<file path="src/rtl/ro_puf_pkg.sv">
// Shared types and default constants for the ring-oscillator PUF reader.
package ro_puf_pkg;

    localparam int CNT_W_DEF     = 12;
    localparam int SEL_W_DEF     = 4;
    localparam int RESP_BITS_DEF = 8;
    localparam int WINDOW_DEF    = 1024;
    localparam int SETTLE_DEF    = 2;

    // Measurement sequence; one CLEAR..COMPARE pass per response bit.
    typedef enum logic [2:0] {
        ST_IDLE    = 3'd0,
        ST_CLEAR   = 3'd1,
        ST_COUNT   = 3'd2,
        ST_SETTLE  = 3'd3,
        ST_COMPARE = 3'd4,
        ST_DONE    = 3'd5
    } puf_state_t;

endpackage

</file>
<file path="src/rtl/ro_window_timer.sv">
// Loadable 16-bit down-counter; o_zero marks the last cycle of a loaded span.
// Loading N-1 on a state-entry edge makes o_zero rise in the Nth cycle.
module ro_window_timer (
    input  logic        i_clk,
    input  logic        i_reset,
    input  logic        i_load,
    input  logic [15:0] i_load_val,
    output logic        o_zero
);

    logic [15:0] r_count;

    // Count down to zero and park there until the next load.
    // NOTE: non-blocking assignments so every register updates from pre-edge values.
    always_ff @(posedge i_clk) begin
        if (i_reset) begin
            r_count <= '0;
        end else if (i_load) begin
            r_count <= i_load_val;
        end else if (r_count != 16'd0) begin
            r_count <= r_count - 16'd1;
        end
    end

    assign o_zero = (r_count == 16'd0);

endmodule

</file>
<file path="src/rtl/ro_puf_reader.sv">
// Ring-oscillator PUF measurement controller: for each response bit it
// clears the two edge counters, gates them for WINDOW cycles, waits SETTLE
// cycles, compares the counts and shifts the result into the response word.
module ro_puf_reader
    import ro_puf_pkg::*;
#(
    parameter int CNT_W     = CNT_W_DEF,
    parameter int SEL_W     = SEL_W_DEF,
    parameter int RESP_BITS = RESP_BITS_DEF,
    parameter int WINDOW    = WINDOW_DEF,
    parameter int SETTLE    = SETTLE_DEF
) (
    input  logic                 i_clk,
    input  logic                 i_reset,
    input  logic                 i_start,
    input  logic [SEL_W-1:0]     i_challenge,
    output logic                 o_busy,
    output logic [SEL_W-1:0]     o_ro_sel_a,
    output logic [SEL_W-1:0]     o_ro_sel_b,
    output logic                 o_cnt_clear,
    output logic                 o_cnt_enable,
    input  logic [CNT_W-1:0]     i_cnt_a,
    input  logic [CNT_W-1:0]     i_cnt_b,
    output logic [RESP_BITS-1:0] o_resp,
    output logic                 o_resp_valid,
    input  logic                 i_resp_ready,
    output logic                 o_ovf,
    output logic                 o_tie
);

    localparam int          IDX_W    = (RESP_BITS > 1) ? $clog2(RESP_BITS) : 1;
    localparam logic [15:0] WIN_LOAD = 16'(WINDOW - 1);
    localparam logic [15:0] SET_LOAD = 16'(SETTLE - 1);

    puf_state_t             r_state;
    puf_state_t             w_next_state;
    logic [IDX_W-1:0]       r_idx;
    logic [IDX_W-1:0]       w_idx_inc;
    logic [IDX_W:0]         w_idx_x2;
    logic                   w_last;
    logic [SEL_W-1:0]       r_base;
    logic [SEL_W-1:0]       w_sel_a_next;
    logic                   w_timer_load;
    logic [15:0]            w_timer_val;
    logic                   w_timer_zero;

    logic                   r_busy;
    logic                   r_cnt_clear;
    logic                   r_cnt_enable;
    logic                   r_resp_valid;
    logic [SEL_W-1:0]       r_sel_a;
    logic [SEL_W-1:0]       r_sel_b;
    logic [RESP_BITS-1:0]   r_resp;
    logic                   r_ovf;
    logic                   r_tie;

    // One timer serves both the counting window and the settle gap.
    ro_window_timer u_timer (
        .i_clk      (i_clk),
        .i_reset    (i_reset),
        .i_load     (w_timer_load),
        .i_load_val (w_timer_val),
        .o_zero     (w_timer_zero)
    );

    assign w_last       = (r_idx == IDX_W'(RESP_BITS - 1));
    assign w_idx_inc    = r_idx + IDX_W'(1);
    assign w_idx_x2     = {w_idx_inc, 1'b0};
    // RO pair for the next bit: base + 2(i+1), wrapping modulo 2^SEL_W.
    assign w_sel_a_next = r_base + SEL_W'(w_idx_x2);

    // State register.
    always_ff @(posedge i_clk) begin
        if (i_reset) begin
            r_state <= ST_IDLE;
        end else begin
            r_state <= w_next_state;
        end
    end

    // Next-state decode and timer loads for the measurement sequence.
    // NOTE: defaults first so no path leaves a signal unassigned (no latch).
    always_comb begin
        w_next_state = r_state;
        w_timer_load = 1'b0;
        w_timer_val  = '0;
        case (r_state)
            ST_IDLE: begin
                if (i_start) begin
                    w_next_state = ST_CLEAR;
                end
            end
            ST_CLEAR: begin
                w_next_state = ST_COUNT;
                w_timer_load = 1'b1;
                w_timer_val  = WIN_LOAD;
            end
            ST_COUNT: begin
                if (w_timer_zero) begin
                    w_next_state = ST_SETTLE;
                    w_timer_load = 1'b1;
                    w_timer_val  = SET_LOAD;
                end
            end
            ST_SETTLE: begin
                if (w_timer_zero) begin
                    w_next_state = ST_COMPARE;
                end
            end
            ST_COMPARE: begin
                w_next_state = w_last ? ST_DONE : ST_CLEAR;
            end
            ST_DONE: begin
                if (r_resp_valid && i_resp_ready) begin
                    w_next_state = ST_IDLE;
                end
            end
            default: begin
                w_next_state = ST_IDLE;
            end
        endcase
    end

    // Registered outputs follow the state being entered; datapath captures
    // the challenge on accept and folds each comparison into the response.
    always_ff @(posedge i_clk) begin
        if (i_reset) begin
            r_busy       <= 1'b0;
            r_cnt_clear  <= 1'b0;
            r_cnt_enable <= 1'b0;
            r_resp_valid <= 1'b0;
            r_sel_a      <= '0;
            r_sel_b      <= '0;
            r_base       <= '0;
            r_idx        <= '0;
            r_resp       <= '0;
            r_ovf        <= 1'b0;
            r_tie        <= 1'b0;
        end else begin
            r_busy       <= (w_next_state != ST_IDLE);
            r_cnt_clear  <= (w_next_state == ST_CLEAR);
            r_cnt_enable <= (w_next_state == ST_COUNT);
            r_resp_valid <= (w_next_state == ST_DONE);

            if (r_state == ST_IDLE && i_start) begin
                r_base  <= i_challenge;
                r_idx   <= '0;
                r_sel_a <= i_challenge;
                r_sel_b <= i_challenge + SEL_W'(1);
                r_resp  <= '0;
                r_ovf   <= 1'b0;
                r_tie   <= 1'b0;
            end

            if (r_state == ST_COMPARE) begin
                // Equal counts fall out of '>' as 0, which is the tie value.
                r_resp[r_idx] <= (i_cnt_a > i_cnt_b);
                if (i_cnt_a == i_cnt_b) begin
                    r_tie <= 1'b1;
                end
                if (i_cnt_a == {CNT_W{1'b1}} || i_cnt_b == {CNT_W{1'b1}}) begin
                    r_ovf <= 1'b1;
                end
                if (!w_last) begin
                    r_idx   <= w_idx_inc;
                    r_sel_a <= w_sel_a_next;
                    r_sel_b <= w_sel_a_next + SEL_W'(1);
                end
            end
        end
    end

    assign o_busy       = r_busy;
    assign o_cnt_clear  = r_cnt_clear;
    assign o_cnt_enable = r_cnt_enable;
    assign o_resp_valid = r_resp_valid;
    assign o_ro_sel_a   = r_sel_a;
    assign o_ro_sel_b   = r_sel_b;
    assign o_resp       = r_resp;
    assign o_ovf        = r_ovf;
    assign o_tie        = r_tie;

endmodule
</file>
<file path="config.mk">
export PLATFORM = ihp-sg13g2
export DESIGN_NAME = ro_puf_reader
export DESIGN_NICKNAME = d
export VERILOG_FILES = /design/src/rtl/ro_puf_pkg.sv /design/src/rtl/ro_window_timer.sv /design/src/rtl/ro_puf_reader.sv
export SDC_FILE = /design/constraint.sdc
export NUM_CORES = 1
export LEC_CHECK = 0
export ABC_AREA = 1
export ABC_CLOCK_PERIOD_IN_PS = 5700
export BUFFER_PORTS_ARGS = -buffer_cell sg13g2_buf_2
export CAP_MARGIN = 20
export CORE_ASPECT_RATIO = 0.9
export CORE_MARGIN = 20
export CORE_UTILIZATION = 62
export CTS_CLUSTER_SIZE = 8
export DETAILED_ROUTE_END_ITERATION = 12
export PLACE_DENSITY = 0.88
export SYNTH_ARGS = -nofsm -noshare
export SYNTH_HDL_FRONTEND = slang
export SYNTH_HIERARCHICAL = 1
export SYNTH_SLANG_ARGS = --single-unit
export TNS_END_PERCENT = 50
</file>
<file path="constraint.sdc">
create_clock -name i_clk -period 5.7 [get_ports i_clk]
set_input_delay 1.425 -clock i_clk [delete_from_list [all_inputs] [get_ports i_clk]]
set_output_delay 1.425 -clock i_clk [all_outputs]
set_load 0.005 [all_outputs]
</file>
* Word-level counts from Yosys, hierarchy flattened
Index checks and enable logic that the tools add are counted.
** Storage, ports and cells
- Output and inout bits :: 22
- Bits in registers :: 48
** Operators by class
- Add/sub/neg operators :: 5
- Reduce and logical (&&, ||, !) cells :: 9
- Eq/ne operators :: 12
- Multiplexer cells :: 33
- $lt $le $gt $ge :: 3
** Operator list (count)
- two-way mux 16 bit :: 2
- == test 12 bit (second input constant) :: 2
- two-way mux 3 bit :: 8
- two-way mux 4 bit :: 6
- two-way mux 8 bit :: 3
- one-hot mux 10 bit (2 select lines) :: 1
- one-hot mux 3 bit (6 select lines) :: 1
- logical NOT 16 bit :: 1
- nonzero test 16 bit :: 1
- subtractor 16 x 1 -> 16 bit (second input constant) :: 1
- == test 12 bit :: 1
- == test 3 bit (second input constant) :: 4
- greater-than comparator 12 bit :: 1
- == test 3 x 2 -> 1 bit (second input constant) :: 3
- two-way mux 1 bit :: 9
- adder 4 x 1 -> 4 bit (second input constant) :: 2
- bitwise mux 8 bit :: 1
- == test 3 x 1 -> 1 bit (second input constant) :: 2
- adder 4 bit :: 1
- < comparator 3 x 4 -> 1 bit (second input constant) :: 1
- adder 3 x 1 -> 3 bit (second input constant) :: 1
- demux 1 bit (select 3 bit) :: 1
- >= comparator 3 x 1 -> 1 bit (second input constant) :: 1
- logical AND 1 bit :: 3
- 5 further kinds :: 5

* Longest topological paths before layout
Gate-level depths: netlist of run 1.
- Depth after elaboration :: 6
- Mapped depth :: 15
- Mapped depth without buffers :: 14

* Hierarchy
Netlist of run 1, hierarchy kept.
** By module, submodules not included
- ro_puf_reader :: instances 1, area each 3766.5 µm², seq. area each 1567.6 µm², cells an instance 288
- ro_window_timer :: instances 1, area each 1638.4 µm², seq. area each 783.8 µm², cells an instance 120

* Worst setup path after synthesis of run 1
OpenSTA, ideal clock, no wires.
- Path kind :: in2reg
- Start point :: in i_cnt_b[8]
- End point :: reg r_resp[0], in the netlist o_resp[0]
- Stages on the path :: 11
- Setup time :: 0.120 ns
- Buffers on the path :: 0
- Required time :: 5.580 ns
- Setup slack :: 3.507 ns
- Arrival :: 2.073 ns
- Path through :: inv_1 nand2_1 nand2_1 nor2_1 nor2b_1 nand2_1 nor2b_1 nor2_1 nor2b_2 nor2b_1 nor2b_1
** Between the ends
- Longest elaborated chain between the ends :: 3
** Ends and longest elaborated chain
- start, declared :: RTL line ro_puf_reader.sv:23 : input logic [CNT_W-1:0] i_cnt_b,
- greater-than comparator 12 bit :: RTL line ro_puf_reader.sv:157 : r_resp[r_idx] <= (i_cnt_a > i_cnt_b);
- bitwise mux 8 bit :: RTL line ro_puf_reader.sv:157
- two-way mux 8 bit :: RTL line ro_puf_reader.sv:155 : if (r_state == ST_COMPARE) begin
- end signal, assigned by index :: RTL line ro_puf_reader.sv:157
- end, declared :: RTL line ro_puf_reader.sv:53 : logic [RESP_BITS-1:0] r_resp;
Every way passes these cells.
A chain may end at the register's enable or synchronous reset.

* Worst setup path after layout of run 1
- Start point :: reg u_timer.r_count[0]
- End point :: reg u_timer.r_count[4]
** Between the ends
- Longest elaborated chain between the ends :: 4
** Ends and longest elaborated chain
- start, declared :: RTL line ro_window_timer.sv:11 : logic [15:0] r_count;
- start signal, assigned :: RTL line ro_window_timer.sv:19 : r_count <= i_load_val;
- start signal, assigned :: RTL line ro_window_timer.sv:21 : r_count <= r_count - 16'd1;
- logical NOT 16 bit (*) :: RTL line ro_window_timer.sv:25 : assign o_zero = (r_count == 16'd0);
- net w_timer_zero :: RTL line ro_puf_reader.sv:45 : logic w_timer_zero;
- two-way mux 1 bit (*) :: RTL line ro_puf_reader.sv:99 : if (w_timer_zero) begin
- one-hot mux 1 bit (2 select lines) (*) :: RTL line ro_puf_reader.sv:87 : case (r_state)
- net w_timer_load :: RTL line ro_puf_reader.sv:43 : logic w_timer_load;
- two-way mux 16 bit or nonzero test 2 bit (tied branches)
Mark *: on every way through the listed nets, which the timed path passes. The rest lies on a longest branch. The select of a mux whose other input is x is not followed.

==> out/metrics.cfg, run 1 <==
[sta]
slew_violations = 0
worst_pin_slew_ns = 0.388
fin_skew_ns = 0.00595
hold_viol_final = 0
drv_fanout = 0
rsz0062_at_grt = no
setup_viol = 0
fmax_mhz = 379
slew_headroom = 0.845
setup_ws_ns = 3.06
setup_tns_ns = 0
final.period_utilization = 0.463
fin_crit_ns = 2.64

[finish]
drive_above_1_share = 0.144
final_cell_mix = nand2_1, buf_2, a21oi_1
area_growth_pct = 18.5
fin_nets = 562
seq_area_mm2 = 0.00235
final_common_cell = nand2_1
multi_input_area_mm2 = 0.00263
fill_cells = 374
diodes = 0

[power]
pwr_density_cell_mw_per_mm2 = 149
ir_drop_uv = 1780
p_leak_nw = 136

[route]
detail-route-antenna-nets = 0
drt-vias-per-instance = 5.29
wl_per_cell_um = 18.7
vias = 2794
wirelength_um = 9850
drtIter0Drc = 195
dr.pass1.iters = 4
drc_errors = 0

[clock_tree]
cts_root_buf = buf_4
clkSlewWorstSetupHoldPaths_ns = 0.05
postCtsHoldBufs = 0
cts_resized = 0
postCtsSetupBuffers = 0
cts_sinks = 48
cts_tree = built
clockBufferDepth = 2
htreeDepth = 3
clock_latency_ns = 0.23
cts_made_buffers = 9

[global_route]
grt_overflow = 0
grt_pass1_vias = 2723
antenna_found_initial = 0
grt_use_total = 0.0783
grt_max_degree = 9
grt_pass1_wl_um = 16000

[floorplan]
die-area_mm2 = 0.0178
initial_core_util = 0.664
rows = 22
core_mm2 = 0.00814
num_io_pins = 54
well_tap_count = 0
die_h_um = 129
die-width_um = 138

[run]
max-cap-violations = 0

[placement]
pre_cts_ws_ns = 3.13
routabilityCongestion = 0.556
dp_hpwl_um = 8090
port_buffers = 53

[synth]
yosysWarnings = 4
synthCells = 408
ys_seq_area_frac = 0.435
avgSynthCellArea_um2 = 13.2
ys_types = 29
syn-cell-area_mm2 = 0.00541
synth_seq_cells = 48

[critical_path]
arrival_ns = 2.75
cp_data_required_time_ns = 5.81
setup.worst_path.class = flip-flop to flip-flop
critPathMaxFanout = 7
startpoint_type = flip-flop
endpoint_kind = flip-flop

[worst_hold_path]
hp-class = flip-flop to flip-flop

[run_status]
outcome = finished clean

[layer usage]
metal / global-route usage / wire length [µm] / vias up
Metal3: 0.112 / 4050 / 57
Metal2: 0.216 / 5600 / 1188
Metal5: 0 / 0 / -
Metal1: - / - / 1549
Metal4: 0 / 196 / 0
[Yosys cell counts]
library cell   n  area share
tielo          1      0.0013
xnor2_1        7       0.019
tiehi          2      0.0027
a21oi_1       52       0.087
nand2_1       74       0.099
nor4_1         2      0.0040
inv_2          1      0.0013
o21ai_1       14       0.023
buf_1          7      0.0094
nor3_2         4       0.012
a221oi_1       1      0.0027
and2_1         4      0.0067
nor2b_1       27       0.045
nand3_1       11       0.018
nor2_2         4      0.0081
buf_8          2      0.0087
nand4_1       10       0.020
a21o_1         2      0.0047
inv_4          3      0.0060
dfrbpq_1      48        0.44
inv_1         48       0.048
nor2_1        42       0.056
nor3_1        22       0.037
and3_1         1      0.0023
a22oi_1        4      0.0080
nand2_2        1      0.0020
xor2_1         6       0.016
nor2b_2        1      0.0023
nand2b_1       7       0.012
[cell families (layout without fill, tap and decap cells)]
family / after synthesis / count (layout) / share of synthesized area
AOI/OAI and AO/OA: 73 / 73 / 0.126
xor gates and xnor gates: 13 / 13 / 0.0349
buffers and inverters: 61 / 130 / 0.0739
DFF: 48 / 48 / 0.435
other: 3 / 54 / 0.00403
and+or+nand+nor: 210 / 210 / 0.326
[worst paths after layout]
check                                       start                         endpoint  slack, ns  cells after the start
hold / removal           o_ro_sel_a[1]$_SDFF_PP0_         o_ro_sel_a[1]$_SDFF_PP0_       0.31                      2
hold reg to reg          o_ro_sel_a[1]$_SDFF_PP0_         o_ro_sel_a[1]$_SDFF_PP0_       0.31                      2
setup reg to reg  u_timer/r_count[0]$_SDFFE_PP0P_  u_timer/r_count[4]$_SDFFE_PP0P_       3.06                     16
setup / recovery  u_timer/r_count[0]$_SDFFE_PP0P_  u_timer/r_count[4]$_SDFFE_PP0P_       3.06                     16
[sequential cells by signal, indices dropped and copies added, names as in the netlist]
signal           cells
u_timer/r_count     16
o_resp               8
o_ro_sel_a           4
o_ro_sel_b           4
r_base               4
r_idx                3
r_state              3
o_busy               1
o_cnt_clear          1
o_cnt_enable         1
o_ovf                1
o_resp_valid         1
o_tie                1
[report_power, final]
group / internal (mW) / switching, mW
clock: 0.0580 / 0.0687
combinational: 0.102 / 0.161
sequential: 0.540 / 0.0244
[final cells by class]
| class | count | share of cell area |
|---|---|---|
| multi-input cells | 296 | 0.411 |
| flip-flops and latches | 48 | 0.367 |
| repair buffers | 69 | 0.0932 |
| tie cells | 54 | 0.0612 |
| inverters | 52 | 0.0470 |
| clock buffers | 9 | 0.0204 |
[stage by stage]
step	hold WS, ns	utilization	total power [mW]	cells	cell area, µm²
after detailed placement	0.300	0.770	0.829	519	6270
after floorplan	0.290	-	0.759	459	5780
after CTS	0.313	0.787	0.955	528	6400
after global routing	0.331	0.787	1.01	528	6400
after global placement	0.294	0.770	0.814	519	6270
final	0.309	0.787	0.953	528	6400
[worst max-delay path, cell delays in order (launching register included)]
cell	delay, ns
dfrbpq_1	0.21
nor2_2	0.09
nand4_1	0.24
nor3_2	0.17
nand4_1	0.25
nor3_2	0.16
nand4_1	0.25
nor2_1	0.21
and2_1	0.13
inv_1	0.04
nand2b_1	0.09
buf_1	0.16
buf_1	0.14
buf_1	0.16
a21oi_1	0.07
a21oi_1	0.09
nor3_1	0.05
(Power assumes the default switching activity.)
==> run 2, diff against run 1 <==
--- a/config.mk
+++ b/config.mk
@@ -6,15 +6,15 @@
 export NUM_CORES = 1
 export LEC_CHECK = 0
 export ABC_AREA = 1
-export ABC_CLOCK_PERIOD_IN_PS = 5700
+export ABC_CLOCK_PERIOD_IN_PS = 2500
 export BUFFER_PORTS_ARGS = -buffer_cell sg13g2_buf_2
 export CAP_MARGIN = 20
 export CORE_ASPECT_RATIO = 0.9
 export CORE_MARGIN = 20
-export CORE_UTILIZATION = 62
+export CORE_UTILIZATION = 57
 export CTS_CLUSTER_SIZE = 8
 export DETAILED_ROUTE_END_ITERATION = 12
-export PLACE_DENSITY = 0.88
+export PLACE_DENSITY = 0.82
 export SYNTH_ARGS = -nofsm -noshare
 export SYNTH_HDL_FRONTEND = slang
 export SYNTH_HIERARCHICAL = 1
==> constraint.sdc (replaced) <==
create_clock -name i_clk -period 2.5 [get_ports i_clk]
set_input_delay 0.625 -clock i_clk [delete_from_list [all_inputs] [get_ports i_clk]]
set_output_delay 0.625 -clock i_clk [all_outputs]
set_load 0.005 [all_outputs]
==> run 2 against run 1 <==
Non-clock buffer count is 2 higher. Design area rose by 0.23%. Clock power increased by 130%. Critical endpoint is now u_timer/r_count[12]$_SDFFE_PP0P_. Die area up 6.1%. Maximum frequency increased by 18%. Final cell count up 0.38%. Total power increased by 130%. Via count grew 1.8%. Utilization fell by 6.4 points. First-iteration DRC count is 34% lower.
==> out/metrics.cfg, run 2 (synthesized netlist as in run 1, its figures left out) <==
[run_status]
outcome = finished clean

[clock_tree]
cts_root_buf = buf_4
clkSlewWorstSetupHoldPaths_ns = 0.04  ; about the same
cts_tree = built
clock_latency_ns = 0.22  ; about the same
cts_sinks = 48  ; unchanged
clockBufferDepth = 2  ; unchanged
postCtsHoldBufs = 0  ; unchanged
cts_made_buffers = 9  ; unchanged
cts_resized = 0  ; unchanged
postCtsSetupBuffers = 0  ; unchanged
htreeDepth = 3  ; unchanged

[global_route]
grt_overflow = 0  ; unchanged
antenna_found_initial = 0  ; unchanged
grt_pass1_vias = 2766  ; +1.6%
grt_pass1_wl_um = 16000  ; -0.27%
grt_use_total = 0.0724  ; -0.00594
grt_max_degree = 9  ; unchanged

[power]
ir_drop_uv = 5120  ; +190%
pwr_density_cell_mw_per_mm2 = 338  ; +130%
p_leak_nw = 175  ; +29%

[route]
wl_per_cell_um = 18.4  ; -1.3%
dr.pass1.iters = 4  ; unchanged
drtIter0Drc = 129  ; -34%
detail-route-antenna-nets = 0  ; unchanged
drt-vias-per-instance = 5.36  ; +1.4%
drc_errors = 0  ; unchanged
wirelength_um = 9760  ; -0.89%
vias = 2843  ; +1.8%

[sta]
fin_crit_ns = 2.23  ; -0.412 ns
fmax_mhz = 449  ; +18%
setup_tns_ns = 0  ; unchanged
final.period_utilization = 0.891  ; +0.428
slew_headroom = 0.848  ; +0.00300
hold_viol_final = 0  ; unchanged
rsz0062_at_grt = no
fin_skew_ns = 0.00461  ; -0.00134 ns
drv_fanout = 0  ; unchanged
worst_pin_slew_ns = 0.380  ; -0.00752 ns
slew_violations = 0  ; unchanged
setup_ws_ns = 0.272  ; -2.79 ns
setup_viol = 0  ; unchanged

[placement]
port_buffers = 53  ; unchanged
placed_cell_area_mm2 = 0.00629  ; +0.23%
dp_hpwl_um = 8030  ; -0.73%
pre_cts_ws_ns = 0.299  ; -2.83 ns
routabilityCongestion = 0.505  ; -9.1%

[finish]
largest_reg_flops = 16  ; unchanged
fin_nets = 564  ; +0.36%
final_cell_mix = nand2_1, buf_2, a21oi_1
seq_area_mm2 = 0.00235  ; unchanged
final_cell_area_mm2 = 0.00642  ; +0.23%
final_util = 0.722  ; -0.0644
multi_input_area_mm2 = 0.00263  ; unchanged
drive_above_1_share = 0.143  ; -0.000543
diodes = 0  ; unchanged
area_growth_pct = 18.8
fill_cells = 468  ; +25%
final_common_cell = nand2_1
top_register = u_timer/r_count

[floorplan]
die-area_mm2 = 0.0189  ; +6.1%
die_h_um = 132  ; +3.0%
well_tap_count = 0  ; unchanged
num_io_pins = 54  ; unchanged
die-width_um = 143  ; +3.1%
core_mm2 = 0.00889  ; +9.2%
initial_core_util = 0.608  ; -0.0557
rows = 23  ; +4.5%

[worst_hold_path]
hp-class = flip-flop to flip-flop

[critical_path]
endpoint_kind = flip-flop
startpoint_type = flip-flop
arrival_ns = 2.33  ; -0.42 ns
critPathMaxFanout = 6  ; -1
setup.worst_path.class = flip-flop to flip-flop
cp_data_required_time_ns = 2.60  ; -3.21 ns

[run]
max-cap-violations = 0  ; unchanged

-- run 2: cell types whose count changed in the layout (fill, tap and decap cells not counted), sizes merged --
cell  delta
buf      +2
-- run 2: final cells by class --
class                   instances  share of cell area
inverters                      52              0.0469
flip-flops and latches         48               0.366
multi-input cells             296               0.410
tie cells                      54              0.0611
clock buffers                   9              0.0204
repair buffers                 71              0.0953
-- run 2: per-layer routing --
metal	GRT usage	wire, µm	vias to the layer above
Metal2	0.185	5510	1220
Metal4	0.000978	265	2
Metal1	-	-	1552
Metal3	0.111	3980	69
Metal5	0	3	-
-- run 2: final timing paths --
path / endpoint / start / cells past startpoint / slack, ns
min: o_tie$_SDFF_PP0_ / o_tie$_SDFF_PP0_ / 2 / 0.31
min reg2reg: o_tie$_SDFF_PP0_ / o_tie$_SDFF_PP0_ / 2 / 0.31
max reg2reg: u_timer/r_count[12]$_SDFFE_PP0P_ / u_timer/r_count[0]$_SDFFE_PP0P_ / 15 / 0.27
max: u_timer/r_count[12]$_SDFFE_PP0P_ / u_timer/r_count[0]$_SDFFE_PP0P_ / 15 / 0.27
-- run 2: worst max-delay path, cell delays in order, from the launching register on --
cell      delay (ns)
dfrbpq_1        0.22
nor2_2          0.09
nand4_1         0.21
nor3_2          0.17
nand4_1         0.24
nor3_2          0.17
nand4_1         0.14
nor2_1          0.17
and2_1          0.13
inv_1           0.04
nand2b_1        0.10
buf_1           0.13
inv_1           0.08
nand2_1         0.06
nand2_2         0.09
nor2_1          0.07
-- run 2: stage by stage --
step | instances | hold WS, ns | power, mW
after CTS | 530 | 0.315 | 2.18
final | 530 | 0.311 | 2.17
after detailed placement | 521 | 0.302 | 1.89
after floorplan | 459 | 0.290 | 1.73
after global placement | 521 | 0.295 | 1.87
after global routing | 530 | 0.324 | 2.29
-- run 2: where the power goes --
part / total [mW] / switching [mW] / internal [mW]
logic: 0.594 / 0.360 / 0.234
clock network: 0.287 / 0.154 / 0.132
registers: 1.29 / 0.0575 / 1.23
total: 2.17 / 0.572 / 1.60
==> run 3, diff against run 2 <==
--- a/config.mk
+++ b/config.mk
@@ -5,7 +5,6 @@
 export SDC_FILE = /design/constraint.sdc
 export NUM_CORES = 1
 export LEC_CHECK = 0
-export ABC_AREA = 1
 export ABC_CLOCK_PERIOD_IN_PS = 2500
 export BUFFER_PORTS_ARGS = -buffer_cell sg13g2_buf_2
 export CAP_MARGIN = 20
==> run 3 against run 2 <==
Via count fell by 9.6%. Maximum frequency grew 7.6%. Non-clock buffer count decreased by 3. Clock power up 2%. Total power increased by 0.53%. Area after synthesis shrank 3.3%. Utilization shrank 1.7 points. Hold slack lost 0.019 ns. Final cell count down 14%. Register-to-register slack improved by 0.16 ns. Critical path depth down 6. Worst setup slack better by 0.16 ns. Critical path type unchanged. Largest power group unchanged. Highest routed layer unchanged.
==> out/metrics.cfg, run 3 <==
[floorplan]
die-width_um = 141  ; -1.2%
rows = 23  ; unchanged
initial_core_util = 0.599  ; -0.00875
die_h_um = 131  ; -1.2%
core_mm2 = 0.00872  ; -1.9%
well_tap_count = 0  ; unchanged
num_io_pins = 54  ; unchanged
die-area_mm2 = 0.0184  ; -2.3%

[global_route]
grt_pass1_vias = 2613  ; -5.5%
grt_use_total = 0.0751  ; +0.00270
grt_max_degree = 9  ; unchanged
grt_pass1_wl_um = 15900  ; -0.14%
antenna_found_initial = 0  ; unchanged
grt_overflow = 0  ; unchanged

[critical_path]
cp_cell_sequence = nor4_2, nand3_1, nor2_1, nand3_1, a21oi_1, buf_1, nor2b_1, nand2_1, o21ai_1
worst_path_most_repeated_cell = nand3_1
rr_startpoint = u_timer/r_count[0]$_SDFFE_PP0P_
startpoint_type = flip-flop
critPathMaxFanout = 8  ; +2
critPathMaxStageDelay_ns = 0.32  ; +0.08 ns
endpoint_kind = flip-flop
arrival_ns = 2.17  ; -0.16 ns
critPathBufInv = 1  ; -2
cp_top_family = simple AND/OR/NAND/NOR gates
cp_data_required_time_ns = 2.60  ; about the same
rr_worst_depth = 9  ; -6
crit_cells = 9  ; -6
setup.worst_path.class = flip-flop to flip-flop
critPathLaunch = u_timer/r_count[0]$_SDFFE_PP0P_
crit_path_top_delay_cell = nor2b_1

[power]
p_leak_nw = 183  ; +4.8%
switchingPower_mw = 0.574  ; +0.44%
power_frac_comb = 0.270  ; -0.004
pwr-share-seq = 0.595  ; about the same
swShare = 0.263  ; about the same
internal_power_mw = 1.61  ; +0.56%
pwr_density_cell_mw_per_mm2 = 355  ; +4.9%
ir_drop_uv = 5860  ; +14%
clkPwrFrac = 0.135  ; +0.003

[synth]
ys_seq_area_frac = 0.450  ; +0.0148
synth_area_leaders = dfrbpq_1, o21ai_1, nand2_1
synth.most_common_cell = dfrbpq_1
synthFlopType = dfrbpq_1
synth_seq_cells = 48  ; unchanged
syn-cell-area_mm2 = 0.00523  ; -3.3%
synth_area_leader_cell = dfrbpq_1
synthCells = 343  ; -16%
ys_types = 34  ; +17%
yosysWarnings = 4  ; unchanged
post-synth-top-area-fraction = 0.450  ; +0.0148
netlist_top_cells_count = dfrbpq_1, nand2_1, o21ai_1, nor2_1, a21oi_1
avgSynthCellArea_um2 = 15.2  ; +15%

[finish]
top_register = u_timer/r_count
stdcell_count = 456  ; -14%
final_common_cell = buf_2
fin_nets = 490  ; -13%
largest_reg_flops = 16  ; unchanged
final_cell_mix = buf_2, dfrbpq_1, tiehi
drive_above_1_share = 0.151  ; +0.00792
final_util = 0.705  ; -0.0172
area_growth_pct = 17.6
fill_cells = 451  ; -3.6%
diodes = 0  ; unchanged

[sta]
final.period_utilization = 0.828  ; -0.0629
setup_viol = 0  ; unchanged
slew_headroom = 0.814  ; -0.0341
rsz0062_at_grt = no
setup_tns_ns = 0  ; unchanged
fin_crit_ns = 2.07  ; -0.157 ns
hold_viol_final = 0  ; unchanged
worst_pin_slew_ns = 0.466  ; +0.0855 ns
slew_violations = 0  ; unchanged
fmax_mhz = 483  ; +7.6%
fin_skew_ns = 0.00350  ; -0.00111 ns
drv_fanout = 0  ; unchanged

[worst_hold_path]
hp-class = flip-flop to flip-flop
holdPathStages = 2  ; unchanged
hp-start = o_resp[5]$_SDFF_PP0_

[clock_tree]
htreeDepth = 3  ; unchanged
cts_tree = built
cts_root_buf = buf_4
postCtsHoldBufs = 0  ; unchanged
clockBufferDepth = 2  ; unchanged
cts_sinks = 48  ; unchanged
postCtsSetupBuffers = 0  ; unchanged
cts_made_buffers = 9  ; unchanged
clock_latency_ns = 0.23  ; about the same
cts_resized = 0  ; unchanged
clkSlewWorstSetupHoldPaths_ns = 0.05  ; about the same

[placement]
dp_hpwl_um = 7970  ; -0.80%
dp.cells = 447  ; -14%
port_buffers = 53  ; unchanged
routabilityCongestion = 0.490  ; -3.1%

[route]
drt-vias-per-instance = 5.64  ; +5.1%
wirelength_um = 9810  ; +0.46%
detail-route-antenna-nets = 0  ; unchanged
dr.pass1.iters = 4  ; unchanged
wl_per_cell_um = 21.5  ; +17%
drc_errors = 0  ; unchanged
vias = 2571  ; -9.6%
drtIter0Drc = 109  ; -16%

[run]
max-cap-violations = 0  ; unchanged

[run_status]
outcome = finished clean

run 3: changes by cell type after synthesis, moves of 5 or more:
cell,before,now
a21oi_1,52,22
a221oi_1,1,6
and3_1,1,7
inv_1,48,8
nand2_1,74,38
nand2b_1,7,17
nand3_1,11,20
nor2_1,42,26
nor2b_1,27,19
nor3_1,22,14
o21ai_1,14,36
xnor2_1,7,12
xor2_1,6,13
run 3: logic make-up (layout without fill, tap and decap cells):
kind of cell | Yosys count | count (layout) | share of synthesized area
AOI/OAI and AO/OA | 76 | 76 | 0.144
and+or+nand+nor | 167 | 167 | 0.288
muxes | 1 | 1 | 0.00347
DFF | 48 | 48 | 0.450
xor gates and xnor gates | 25 | 25 | 0.0694
buffers and inverters | 23 | 85 | 0.0406
other | 3 | 54 | 0.00417
run 3: cell type report:
type                    count  area, µm²  share of cell area
multi-input cells         269       2640               0.430
flip-flops and latches     48       2350               0.382
repair buffers             68        590              0.0959
tie cells                  54        392              0.0637
clock buffers               9        131              0.0212
inverters                   8       43.5             0.00708
run 3: metal layers:
layer | GRT usage | wire (µm)
Metal5 | 0 | 14
Metal4 | 0.000250 | 205
Metal3 | 0.101 | 3640
Metal2 | 0.213 | 5940
run 3: worst register-to-register path, delay by kind of cell, from the launching register on:
family | cells | stage delay, ns
and+or+nand+nor | 6 | 1.34
DFF | 1 | 0.23
AOI/OAI and AO/OA | 2 | 0.19
buffers and inverters | 1 | 0.18
run 3: path summary, 6_finish.rpt:
check,to,slack [ns]
max,u_timer/r_count[8]$_SDFFE_PP0P_,0.43
min,o_resp[5]$_SDFF_PP0_,0.29
max reg2reg,u_timer/r_count[8]$_SDFFE_PP0P_,0.43
min reg2reg,o_resp[5]$_SDFF_PP0_,0.29
run 3: per-stage QoR:
step                hold WS (ns)  setup WS, ns  total power, mW  area [µm²]
floorplan                  0.274         0.889             1.75        5600
global placement           0.276         0.605             1.86        6020
global route               0.314         0.214             2.29        6150
CTS                        0.295         0.444             2.18        6150
finish                     0.292         0.429             2.18        6150
detailed placement         0.283         0.492             1.89        6020
run 3: power by group through the flow:
stage	registers (mW)	logic, mW	clock network [mW]
after floorplan	1.29	0.458	0
after global placement	1.30	0.560	0
after detailed placement	1.31	0.579	0
after CTS	1.30	0.585	0.300
after global routing	1.31	0.654	0.324
final	1.30	0.589	0.294
